--- src/rtl/imm_pkg.sv ---
// ============================================================================
//  Module      : imm_pkg
//  Description : Shared types and constants for the immediate extension unit.
//  Revision    : 1.0 - initial release
// ============================================================================
`default_nettype none

package imm_pkg;

    // Immediate extension mode, encoded exactly as the decode field.
    typedef enum logic [1:0] {
        IMM_ROT  = 2'b00,
        IMM_MEM  = 2'b01,
        IMM_BR   = 2'b10,
        IMM_RSVD = 2'b11
    } imm_src_e;

    // Controller state: IDLE accepts requests, ROTATE runs the rotator.
    typedef enum logic [0:0] {
        IDLE   = 1'b0,
        ROTATE = 1'b1
    } imm_state_e;

    // Width of the raw instruction immediate field.
    localparam int IMM_FIELD_W = 24;

    // Width of the rotate-amount counter; holds 2*imm[11:8], i.e. 0..30.
    localparam int IMM_REM_W = 5;

endpackage : imm_pkg

`default_nettype wire

--- src/rtl/imm_extend_unit_rotator.sv ---
// ============================================================================
//  Module      : imm_rotator
//  Description : Combinational rotate-right of DATA_W bits by 0..ROT_PER_CYCLE.
//                The carry is the MSB of the rotated value.
//  Revision    : 1.0 - initial release
// ============================================================================
`default_nettype none

module imm_rotator #(
    parameter  int DATA_W        = 32,
    parameter  int ROT_PER_CYCLE = 2,
    localparam int AMT_W         = $clog2(ROT_PER_CYCLE + 1)
) (
    input  logic [DATA_W-1:0] dataIn,
    input  logic [AMT_W-1:0]  rotAmt,
    output logic [DATA_W-1:0] dataOut,
    output logic              carry
);

    // Every legal non-zero rotation, precomputed as a fixed rewiring.
    logic [DATA_W-1:0] w_cand [1:ROT_PER_CYCLE];

    for (genvar k = 1; k <= ROT_PER_CYCLE; k++) begin : g_rot
        assign w_cand[k] = {dataIn[k-1:0], dataIn[DATA_W-1:k]};
    end

    // Select the candidate matching the requested amount; zero passes through.
    always_comb begin
        dataOut = dataIn;
        for (int k = 1; k <= ROT_PER_CYCLE; k++) begin
            if (rotAmt == AMT_W'(k)) begin
                dataOut = w_cand[k];
            end
        end
    end

    assign carry = dataOut[DATA_W-1];

endmodule : imm_rotator

`default_nettype wire

--- src/rtl/imm_extend_unit.sv ---
// ============================================================================
//  Module      : imm_extend_unit
//  Description : Extends a 24-bit instruction immediate to DATA_W bits over a
//                valid/ready handshake. Rotated imm8 (mode 00) is produced by an
//                iterative multi-cycle rotator; other modes finish in one edge.
//                Optional macro IMM_CARRY_EN adds the registered carry_out port.
//  Revision    : 1.0 - initial release
// ============================================================================
`default_nettype none

module imm_extend_unit
    import imm_pkg::*;
#(
    parameter int DATA_W        = 32,
    parameter int ROT_PER_CYCLE = 2,
    parameter int MEM_SIGNED    = 1
) (
    input  logic                   clk,
    input  logic                   rst_n,
    input  logic                   in_valid,
    output logic                   in_ready,
    input  logic [IMM_FIELD_W-1:0] imm_value,
    input  logic [1:0]             imm_src,
    output logic                   out_valid,
    input  logic                   out_ready,
    output logic [DATA_W-1:0]      ext_imm,
    output logic                   imm_err,
    output logic                   busy
`ifdef IMM_CARRY_EN
    ,
    output logic                   carry_out
`endif
);

    localparam int c_AMT_W = $clog2(ROT_PER_CYCLE + 1);

    imm_state_e              r_state;
    logic [DATA_W-1:0]       r_work;
    logic [IMM_REM_W-1:0]    r_remaining;
    logic                    r_outValid;
    logic [DATA_W-1:0]       r_extImm;
    logic                    r_immErr;
`ifdef IMM_CARRY_EN
    logic                    r_carryOut;
`endif

    imm_src_e                w_src;
    logic                    w_accept;
    logic [DATA_W-1:0]       w_imm8;
    logic [IMM_REM_W-1:0]    w_rotTotal;
    logic                    w_needRot;
    logic [DATA_W-1:0]       w_directImm;
    logic                    w_directErr;
    logic [IMM_REM_W-1:0]    w_stepWide;
    logic [c_AMT_W-1:0]      w_rotAmt;
    logic [DATA_W-1:0]       w_rotated;
    logic                    w_rotCarry;

    assign w_src      = imm_src_e'(imm_src);
    assign in_ready   = (r_state == IDLE) && (!r_outValid || out_ready);
    assign w_accept   = in_valid && in_ready;
    assign w_imm8     = {{(DATA_W-8){1'b0}}, imm_value[7:0]};
    assign w_rotTotal = {imm_value[11:8], 1'b0};
    assign w_needRot  = (w_src == IMM_ROT) && (imm_value[11:8] != 4'd0);
    assign w_directErr = (w_src == IMM_RSVD);

    // One-edge result for every mode that needs no rotation.
    always_comb begin
        w_directImm = '0;
        case (w_src)
            IMM_ROT: w_directImm = w_imm8;
            IMM_MEM: begin
                if (MEM_SIGNED != 0) begin
                    w_directImm = {{(DATA_W-12){imm_value[11]}}, imm_value[11:0]};
                end else begin
                    w_directImm = {{(DATA_W-12){1'b0}}, imm_value[11:0]};
                end
            end
            IMM_BR:  w_directImm = {{(DATA_W-26){imm_value[23]}}, imm_value[23:0], 2'b00};
            default: w_directImm = '0;
        endcase
    end

    // Step this cycle is the smaller of the per-cycle limit and what is left.
    assign w_stepWide = (r_remaining < IMM_REM_W'(ROT_PER_CYCLE)) ? r_remaining
                                                                  : IMM_REM_W'(ROT_PER_CYCLE);
    assign w_rotAmt   = c_AMT_W'(w_stepWide);

    imm_rotator #(
        .DATA_W        (DATA_W),
        .ROT_PER_CYCLE (ROT_PER_CYCLE)
    ) u_rotator (
        .dataIn  (r_work),
        .rotAmt  (w_rotAmt),
        .dataOut (w_rotated),
        .carry   (w_rotCarry)
    );

`ifndef IMM_CARRY_EN
    logic w_unusedCarry;
    assign w_unusedCarry = w_rotCarry;
`endif

    // Controller plus output register: accept, iterate the rotation, hold/pop.
    always_ff @(posedge clk or negedge rst_n) begin
        if (!rst_n) begin
            r_state     <= IDLE;
            r_work      <= '0;
            r_remaining <= '0;
            r_outValid  <= 1'b0;
            r_extImm    <= '0;
            r_immErr    <= 1'b0;
`ifdef IMM_CARRY_EN
            r_carryOut  <= 1'b0;
`endif
        end else begin
            case (r_state)
                IDLE: begin
                    if (r_outValid && out_ready) begin
                        r_outValid <= 1'b0;
                    end
                    if (w_accept) begin
                        if (w_needRot) begin
                            r_work      <= w_imm8;
                            r_remaining <= w_rotTotal;
                            r_state     <= ROTATE;
                        end else begin
                            r_outValid <= 1'b1;
                            r_extImm   <= w_directImm;
                            r_immErr   <= w_directErr;
`ifdef IMM_CARRY_EN
                            r_carryOut <= 1'b0;
`endif
                        end
                    end
                end
                ROTATE: begin
                    r_work      <= w_rotated;
                    r_remaining <= r_remaining - w_stepWide;
                    if (r_remaining == w_stepWide) begin
                        r_state    <= IDLE;
                        r_outValid <= 1'b1;
                        r_extImm   <= w_rotated;
                        r_immErr   <= 1'b0;
`ifdef IMM_CARRY_EN
                        r_carryOut <= w_rotCarry;
`endif
                    end
                end
                default: r_state <= IDLE;
            endcase
        end
    end

    assign out_valid = r_outValid;
    assign ext_imm   = r_extImm;
    assign imm_err   = r_immErr;
    assign busy      = (r_state == ROTATE);
`ifdef IMM_CARRY_EN
    assign carry_out = r_carryOut;
`endif

endmodule : imm_extend_unit

`default_nettype wire

--- config.mk ---
export PLATFORM = asap7
export DESIGN_NAME = imm_extend_unit
export DESIGN_NICKNAME = d
export VERILOG_FILES = /design/src/rtl/imm_pkg.sv /design/src/rtl/imm_extend_unit_rotator.sv /design/src/rtl/imm_extend_unit.sv
export SDC_FILE = /design/constraint.sdc
export NUM_CORES = 1
export LEC_CHECK = 0
export BUFFER_PORTS_ARGS = -buffer_cell BUFx2_ASAP7_75t_R
export CORE_AREA = 1.5 1.5 15.4 15.6
export CORNER = BC
export CTS_CLUSTER_SIZE = 8
export DETAILED_ROUTE_END_ITERATION = 10
export DIE_AREA = 0 0 16.9 17.1
export PLACE_DENSITY = 0.69
export SETUP_SLACK_MARGIN = 2.0
export SYNTH_ARGS = -nofsm -noshare
export SYNTH_HDL_FRONTEND = slang
export SYNTH_HIERARCHICAL = 1
export SYNTH_MINIMUM_KEEP_SIZE = 0
export SYNTH_SLANG_ARGS = --single-unit
export TNS_END_PERCENT = 5
--- constraint.sdc ---
# times in ps, capacitances in fF
create_clock -name clk -period 230 [get_ports clk]
set_clock_uncertainty 5 [all_clocks]
set_input_delay 23 -clock clk [delete_from_list [all_inputs] [get_ports clk]]
set_output_delay 23 -clock clk [all_outputs]
set_load 2 [all_outputs]
==> impl_metrics.csv, run 1 <==
group,metric,value,unit
outcome,outcome,"finished, final reports clean",
detailed_routing,routed-via-count,5899,
die,ios,66,
clock_network,cts-root-to-sink-buffers,2,
pwr,total_power_divided_by_cell_area,33900,mW/mm^2
sta,final.period_utilization,97.0,%
grt,grt_pass1_wl,2.71,mm
clock_network,worst_skew_pair.late_latency,47,ps
pwr,sw_frac_of_total,38.1,%
grt,largest_net_degree_at_the_start_of_global_routing,55,
clock_network,cts_tree,"built",
logic_synthesis,asyncSetResetFlopFracSynth,100,%
job,max_cap_violations,0,
grt,global_route.overflow_total,0,
detailed_routing,drt-pass1-iter-count,5,
sta,hold_ws,1.83,ps
placement,gpl.final_weighted_congestion,0.550,
logic_synthesis,netlist_cell_types,36,
cells_and_area,layout.cells.non_filler,817,
detailed_routing,drt-initial-drc-count,164,
clock_network,cts_root_buffer,"BUFx4_ASAP7_75t_R",
logic_synthesis,synth_seq_area_share,36.3,%
logic_synthesis,synth.cells.most_frequent,"INVx1_ASAP7_75t_R, DFFASRHQNx1_ASAP7_75t_R, OR2x2_ASAP7_75t_R",
pwr,vdd.ir_drop.worst,7.21,mV
cells_and_area,post_route_cells_drive_above_1_share,47.7,%
logic_synthesis,yosys.area.top_type,"DFFASRHQNx1_ASAP7_75t_R",
cells_and_area,n_fill_cell,974,
pwr,power.sequential.fraction,24.5,%
placement,portBuffers,65,
grt,first_global_vias,5366,
placement,hpwl,1.22,mm
setup_path,critPathLaunchType,"register",
die,die_height,17.1,um
pwr,comb_power_share,61.7,%
clock_network,clkSlewWorstSetupHoldPaths,17,ps
die,die_w,16.9,um
detailed_routing,antenna_violating_nets_post_route,0,
detailed_routing,drt-total-wl,1.69,mm
logic_synthesis,postSynthRegisterBits,72,
cells_and_area,final_util,46.3,%
setup_path,path_class,"reg2reg",
logic_synthesis,yosys_most_used_dff,"DFFASRHQNx1_ASAP7_75t_R",
clock_network,cts_num_sinks,72,
logic_synthesis,mappedNetlistArea,75.1,um^2
logic_synthesis,synth_most_common_cell,"INVx1_ASAP7_75t_R",
sta,period_needed,223,ps
logic_synthesis,post_synth_top_area_share,36.3,%
die,row_count,51,
die,core,191,um^2
pwr,design_internal_power,0.00186,W
pwr,power_switching,0.00115,W
sta,timing.final.hold_violations,0,
die,initial_utilization,39.3,%
setup_path,cp_max_fo,13,
sta,totalNegativeSetupSlack,0,ps
logic_synthesis,netlist_instances,568,
logic_synthesis,yosysWarningCount,33,
cells_and_area,final_nets,740,
cells_and_area,antenna_cells_inserted,0,
setup_path,cp.arrival,252,ps
placement,post-place-cells,785,
sta,setup_violations,0,
sta,maximum_frequency_from_static_timing_analysis,4480,MHz
logic_synthesis,top_cells_by_area_synth,"DFFASRHQNx1_ASAP7_75t_R, OA211x2_ASAP7_75t_R, OR2x2_ASAP7_75t_R",
cells_and_area,seq_area,27.3,um^2
worst_hold_path,hold_class,"in2reg",
setup_path,timing.critical_path.to_type,"register",
detailed_routing,post-route-drc-count,0,
clock_network,cts_inserted_buffers,9,
logic_synthesis,synth_area_per_cell,0.132,um^2
die,die_area,289,um^2
grt,groute.usage.overall,7.06,%
cells_and_area,multiInputGateArea,40.1,um^2
sta,report.final.slew_viol_count,0,
sta,grt_setup_unrepaired,"yes",
pwr,power.share.clock,13.8,%
detailed_routing,routed_wire_length_per_instance,2.06,um
pwr,total_leakage_power,50.1,nW
sta,worst_slew_pin_slew,91.7,ps
setup_path,worst_ep_required_time,259,ps
clock_network,clock_tree.htree_level_count,3,
detailed_routing,via_per_inst,7.22,
sta,slew-limit-headroom,71.3,%
cells_and_area,post_synthesis_to_final_layout_area_growth,17.9,%
-- cells by family after synthesis --
logic type      count (synthesis)  share of synthesized area (%)
compound gates                213                           35.7
xor+xnor                        1                          0.213
buf+inv                       139                           10.7
flops                          72                           36.3
other cells                     1                         0.0582
simple gates                  142                           17.1
-- stage by stage --
stage | total power, W | instance area [um^2] | worst slack [ps]
2_1_floorplan | 0.00229 | 78.4 | 0.721
3_3_place_gp | 0.00255 | 84.9 | 11.8
3_5_place_dp | 0.00257 | 84.9 | 8.91
4_1_cts | 0.00300 | 88.2 | 5.00
5_1_grt | 0.00311 | 88.6 | 1.90
6_report | 0.00301 | 88.6 | 6.86
-- routing by layer --
metal | routed length, um | vias up | GRT usage, %
M7 | 0 | - | 0
M6 | 0 | 0 | 0
M5 | 61 | 0 | 2.37
M4 | 175 | 59 | 2.05
M3 | 799 | 384 | 13.8
M2 | 650 | 3264 | 16.4
M1 | - | 2192 | -
-- what timing repair did --
action	CTS	global route
setup buffers	2	0
endpoints found under the setup margin	1	8
endpoints found under the hold margin	25	2
gates resized for setup	0	4
hold buffers	12	2
-- cell usage in the layout (no fill, tap or decap), types with 3 or more instances in the layout --
cell type | synthesis | final
DFFASRHQNx1_ASAP7_75t_R | 72 | 72
OA31x2_ASAP7_75t_R | 7 | 7
BUFx2_ASAP7_75t_R | 38 | 79
AND2x2_ASAP7_75t_R | 18 | 17
OAI21x1_ASAP7_75t_R | 10 | 10
BUFx3_ASAP7_75t_R | 5 | 22
OA22x2_ASAP7_75t_R | 7 | 7
AO21x1_ASAP7_75t_R | 35 | 35
BUFx4_ASAP7_75t_R | 0 | 9
AO21x2_ASAP7_75t_R | 30 | 30
TIEHIx1_ASAP7_75t_R | 1 | 72
OA21x2_ASAP7_75t_R | 38 | 38
NAND2x1_ASAP7_75t_R | 4 | 4
BUFx8_ASAP7_75t_R | 0 | 5
AO222x2_ASAP7_75t_R | 7 | 7
AOI21x1_ASAP7_75t_R | 3 | 3
OR3x1_ASAP7_75t_R | 18 | 18
NOR2x1_ASAP7_75t_R | 3 | 3
INVx1_ASAP7_75t_R | 89 | 89
AO31x2_ASAP7_75t_R | 16 | 16
OR2x2_ASAP7_75t_R | 48 | 48
OA211x2_ASAP7_75t_R | 36 | 36
AO22x1_ASAP7_75t_R | 3 | 3
BUFx6f_ASAP7_75t_R | 5 | 8
AO221x1_ASAP7_75t_R | 19 | 19
AND3x1_ASAP7_75t_R | 43 | 41
-- power groups by stage --
stage,Sequential [W],Combinational [W],Clock [W]
after CTS,0.000735,0.00185,0.000416
after detailed placement,0.000754,0.00182,0
final,0.000736,0.00185,0.000415
after global routing,0.000745,0.00194,0.000431
after floorplan,0.000746,0.00155,0
after global placement,0.000751,0.00180,0
-- final timing paths --
path	startpoint	endpoint	slack, ps	depth (start not counted)
max in group asynchronous	rst_n	r_work[26]	186	4
setup reg to reg	r_remaining[3]	ext_imm[2]	7	9
min in group asynchronous	rst_n	r_work[6]	9	4
hold reg to reg	ext_imm[5]	ext_imm[5]	33	1
hold / removal	imm_value[6]	ext_imm[6]	2	4
setup / recovery	r_remaining[3]	ext_imm[2]	7	9
-- critical path, cell delays in order, from the launching register on --
cell	delay (ps)
DFFASRHQNx1_ASAP7_75t_R	46
AND3x4_ASAP7_75t_R	24
AND3x4_ASAP7_75t_R	23
BUFx6f_ASAP7_75t_R	16
OR2x2_ASAP7_75t_R	17
OA211x2_ASAP7_75t_R	20
AO21x2_ASAP7_75t_R	13
INVx1_ASAP7_75t_R	6
AO222x2_ASAP7_75t_R	31
OAI21x1_ASAP7_75t_R	6
-- registers in the layout, summed over array words and instances (netlist names) --
signal,count
ext_imm,32
r_work,32
r_remaining,5
busy,1
imm_err,1
out_valid,1
-- cell type report --
class / instances / area share, %
multi-input cells: 356 / 45.2
flip-flops and latches: 72 / 30.8
repair buffers: 109 / 9.99
inverters: 90 / 4.48
tie cells: 72 / 3.56
well taps: 102 / 3.36
clock buffers: 16 / 2.55
Power figures use the tool's default switching activity.
==> run 2: changes to the inputs <==
--- a/config.mk
+++ b/config.mk
@@ -8,6 +8,7 @@
 export BUFFER_PORTS_ARGS = -buffer_cell BUFx2_ASAP7_75t_R
 export CORE_AREA = 1.5 1.5 15.4 15.6
 export CORNER = BC
+export CTS_BUF_LIST = BUFx8_ASAP7_75t_R
 export CTS_CLUSTER_SIZE = 8
 export DETAILED_ROUTE_END_ITERATION = 10
 export DIE_AREA = 0 0 16.9 17.1
==> run 2 against run 1 <==
Against the previous run:
- clock power increased by 8.4%
- worst hold slack improved by 1.6 ps
- maximum frequency is essentially flat
==> impl_metrics.csv, run 2 (same netlist as run 1, synthesis figures left out) <==
group,metric,value,unit
outcome,outcome,"finished, final reports clean",
pwr,total_power_divided_by_cell_area,34500,mW/mm^2
die,die_height,17.1,um
sta,setup_violations,0,
cells_and_area,mostFrequentLayoutCells,"INVx1_ASAP7_75t_R, DFFASRHQNx1_ASAP7_75t_R, TIEHIx1_ASAP7_75t_R, BUFx2_ASAP7_75t_R, OR2x2_ASAP7_75t_R",
setup_path,timing.critical_path.mode_cell,"AND3x4_ASAP7_75t_R",
pwr,vdd.ir_drop.worst,8.58,mV
grt,groute.usage.overall,7.04,%
detailed_routing,drt-pass1-iter-count,5,
detailed_routing,routed-via-count,5879,
clock_network,cts_num_sinks,72,
setup_path,crit_family,"compound AO/OA/AOI/OAI gates",
cells_and_area,final_util,46.2,%
sta,timing.final.hold_violations,0,
detailed_routing,routed_wire_length_per_instance,2.07,um
setup_path,cp.arrival,244,ps
sta,grt_setup_unrepaired,"no",
detailed_routing,drt-total-wl,1.68,mm
detailed_routing,drt-initial-drc-count,143,
setup_path,cpPeakStageDelay,45,ps
setup_path,critPathLaunchType,"register",
die,core,191,um^2
setup_path,path_class,"reg2reg",
setup_path,cp_max_fo,13,
worst_hold_path,hold_class,"in2reg",
grt,first_global_vias,5318,
cells_and_area,n_fill_cell,965,
pwr,total_leakage_power,50.1,nW
clock_network,cts_tree,"built",
cells_and_area,post_route_cells_drive_above_1_share,47.0,%
cells_and_area,antenna_cells_inserted,0,
die,initial_utilization,39.3,%
job,max_cap_violations,0,
cells_and_area,post_synthesis_to_final_layout_area_growth,17.4,%
clock_network,worst_skew_pair.late_latency,41,ps
clock_network,cts_inserted_buffers,9,
sta,period_needed,223,ps
setup_path,worst_ep_required_time,251,ps
pwr,total_power,0.00304,W
die,die_area,289,um^2
sta,report.final.slew_viol_count,0,
placement,hpwl,1.22,mm
cells_and_area,layout.cells.most_common,"INVx1_ASAP7_75t_R",
cells_and_area,final_nets,731,
setup_path,crit_slowest_cell,"DFFASRHQNx1_ASAP7_75t_R",
grt,global_route.overflow_total,0,
cells_and_area,finish.instance_area,88.2,um^2
clock_network,clock_tree.htree_level_count,3,
clock_network,cts-root-to-sink-buffers,2,
setup_path,path_buf_inv,2,
setup_path,timing.critical_path.cells,"AND3x4 > AND3x4 > BUFx6f > OR2x2 > OA211x2 > AO21x2 > INVx1 > AO222x2 > OAI21x1",
placement,portBuffers,65,
placement,gpl.final_weighted_congestion,0.550,
sta,totalNegativeSetupSlack,0,ps
detailed_routing,antenna_violating_nets_post_route,0,
die,die_w,16.9,um
clock_network,clkSlewWorstSetupHoldPaths,12,ps
detailed_routing,post-route-drc-count,0,
sta,maximum_frequency_from_static_timing_analysis,4480,MHz
grt,grt_pass1_wl,2.69,mm
sta,hold_ws,3.45,ps
detailed_routing,detailroute.wirelength.m3,790,um
placement,place_area,84.9,um^2
grt,largest_net_degree_at_the_start_of_global_routing,55,
detailed_routing,detailroute.wirelength.m4,180,um
sta,final.period_utilization,97.0,%
die,ios,66,
clock_network,cts_root_buffer,"BUFx8_ASAP7_75t_R",
die,row_count,51,
sta,worst_slew_pin_slew,111,ps
setup_path,timing.critical_path.to_type,"register",
detailed_routing,routedLengthm2,646,um
detailed_routing,via_per_inst,7.28,
sta,slew-limit-headroom,65.3,%
[run 2: worst paths after layout]
kind	depth (start not counted)	slack, ps	endpoint	start
min in group asynchronous	3	6	r_work[6]	rst_n
setup reg to reg	9	7	ext_imm[7]	r_remaining[3]
setup / recovery	9	7	ext_imm[7]	r_remaining[3]
hold / removal	2	3	r_remaining[1]	imm_value[8]
hold reg to reg	1	33	ext_imm[5]	ext_imm[5]
max in group asynchronous	3	189	r_work[27]	rst_n
[run 2: report_power, final]
group	leakage (nW)	switching [W]	internal (W)
clock network	2.20	0.000174	0.000276
logic	40.0	0.000906	0.000947
registers	7.85	0.0000715	0.000668
total	50.1	0.00115	0.00189
[run 2: area by class of cell]
| class | instances | area, um^2 | share of cell area, % |
|---|---|---|---|
| clock buffer | 14 | 2.45 | 2.78 |
| clock inverter | 2 | 0.117 | 0.132 |
| inverter | 90 | 3.97 | 4.50 |
| multi-input combinational | 356 | 40.1 | 45.4 |
| sequential | 72 | 27.3 | 30.9 |
| tap | 102 | 2.97 | 3.37 |
| tie | 72 | 3.15 | 3.57 |
| timing repair buffer | 100 | 8.21 | 9.30 |
[run 2: routing by layer]
metal  part of all wire (%)  global-route usage, %
M2                       39                   16.3
M3                       47                   13.6
M4                       11                   1.99
M5                      3.5                   2.55
M6                        0                      0
M7                        0                      0
[run 2: per-stage QoR]
step / instances / worst slack (ps)
floorplan: 639 / 0.721
global placement: 785 / 11.8
detailed placement: 785 / 8.91
CTS: 808 / 5.57
global route: 808 / 2.59
finish: 808 / 7.00
[run 2: repair_timing]
action | 4_1_cts | 5_1_grt
hold buffers | 4 | 0
setup endpoints to repair | 1 | 6
gates cloned | 0 | 0
resized for setup | 0 | 4
hold endpoints to repair | 20 | 0
setup buffers | 3 | 0
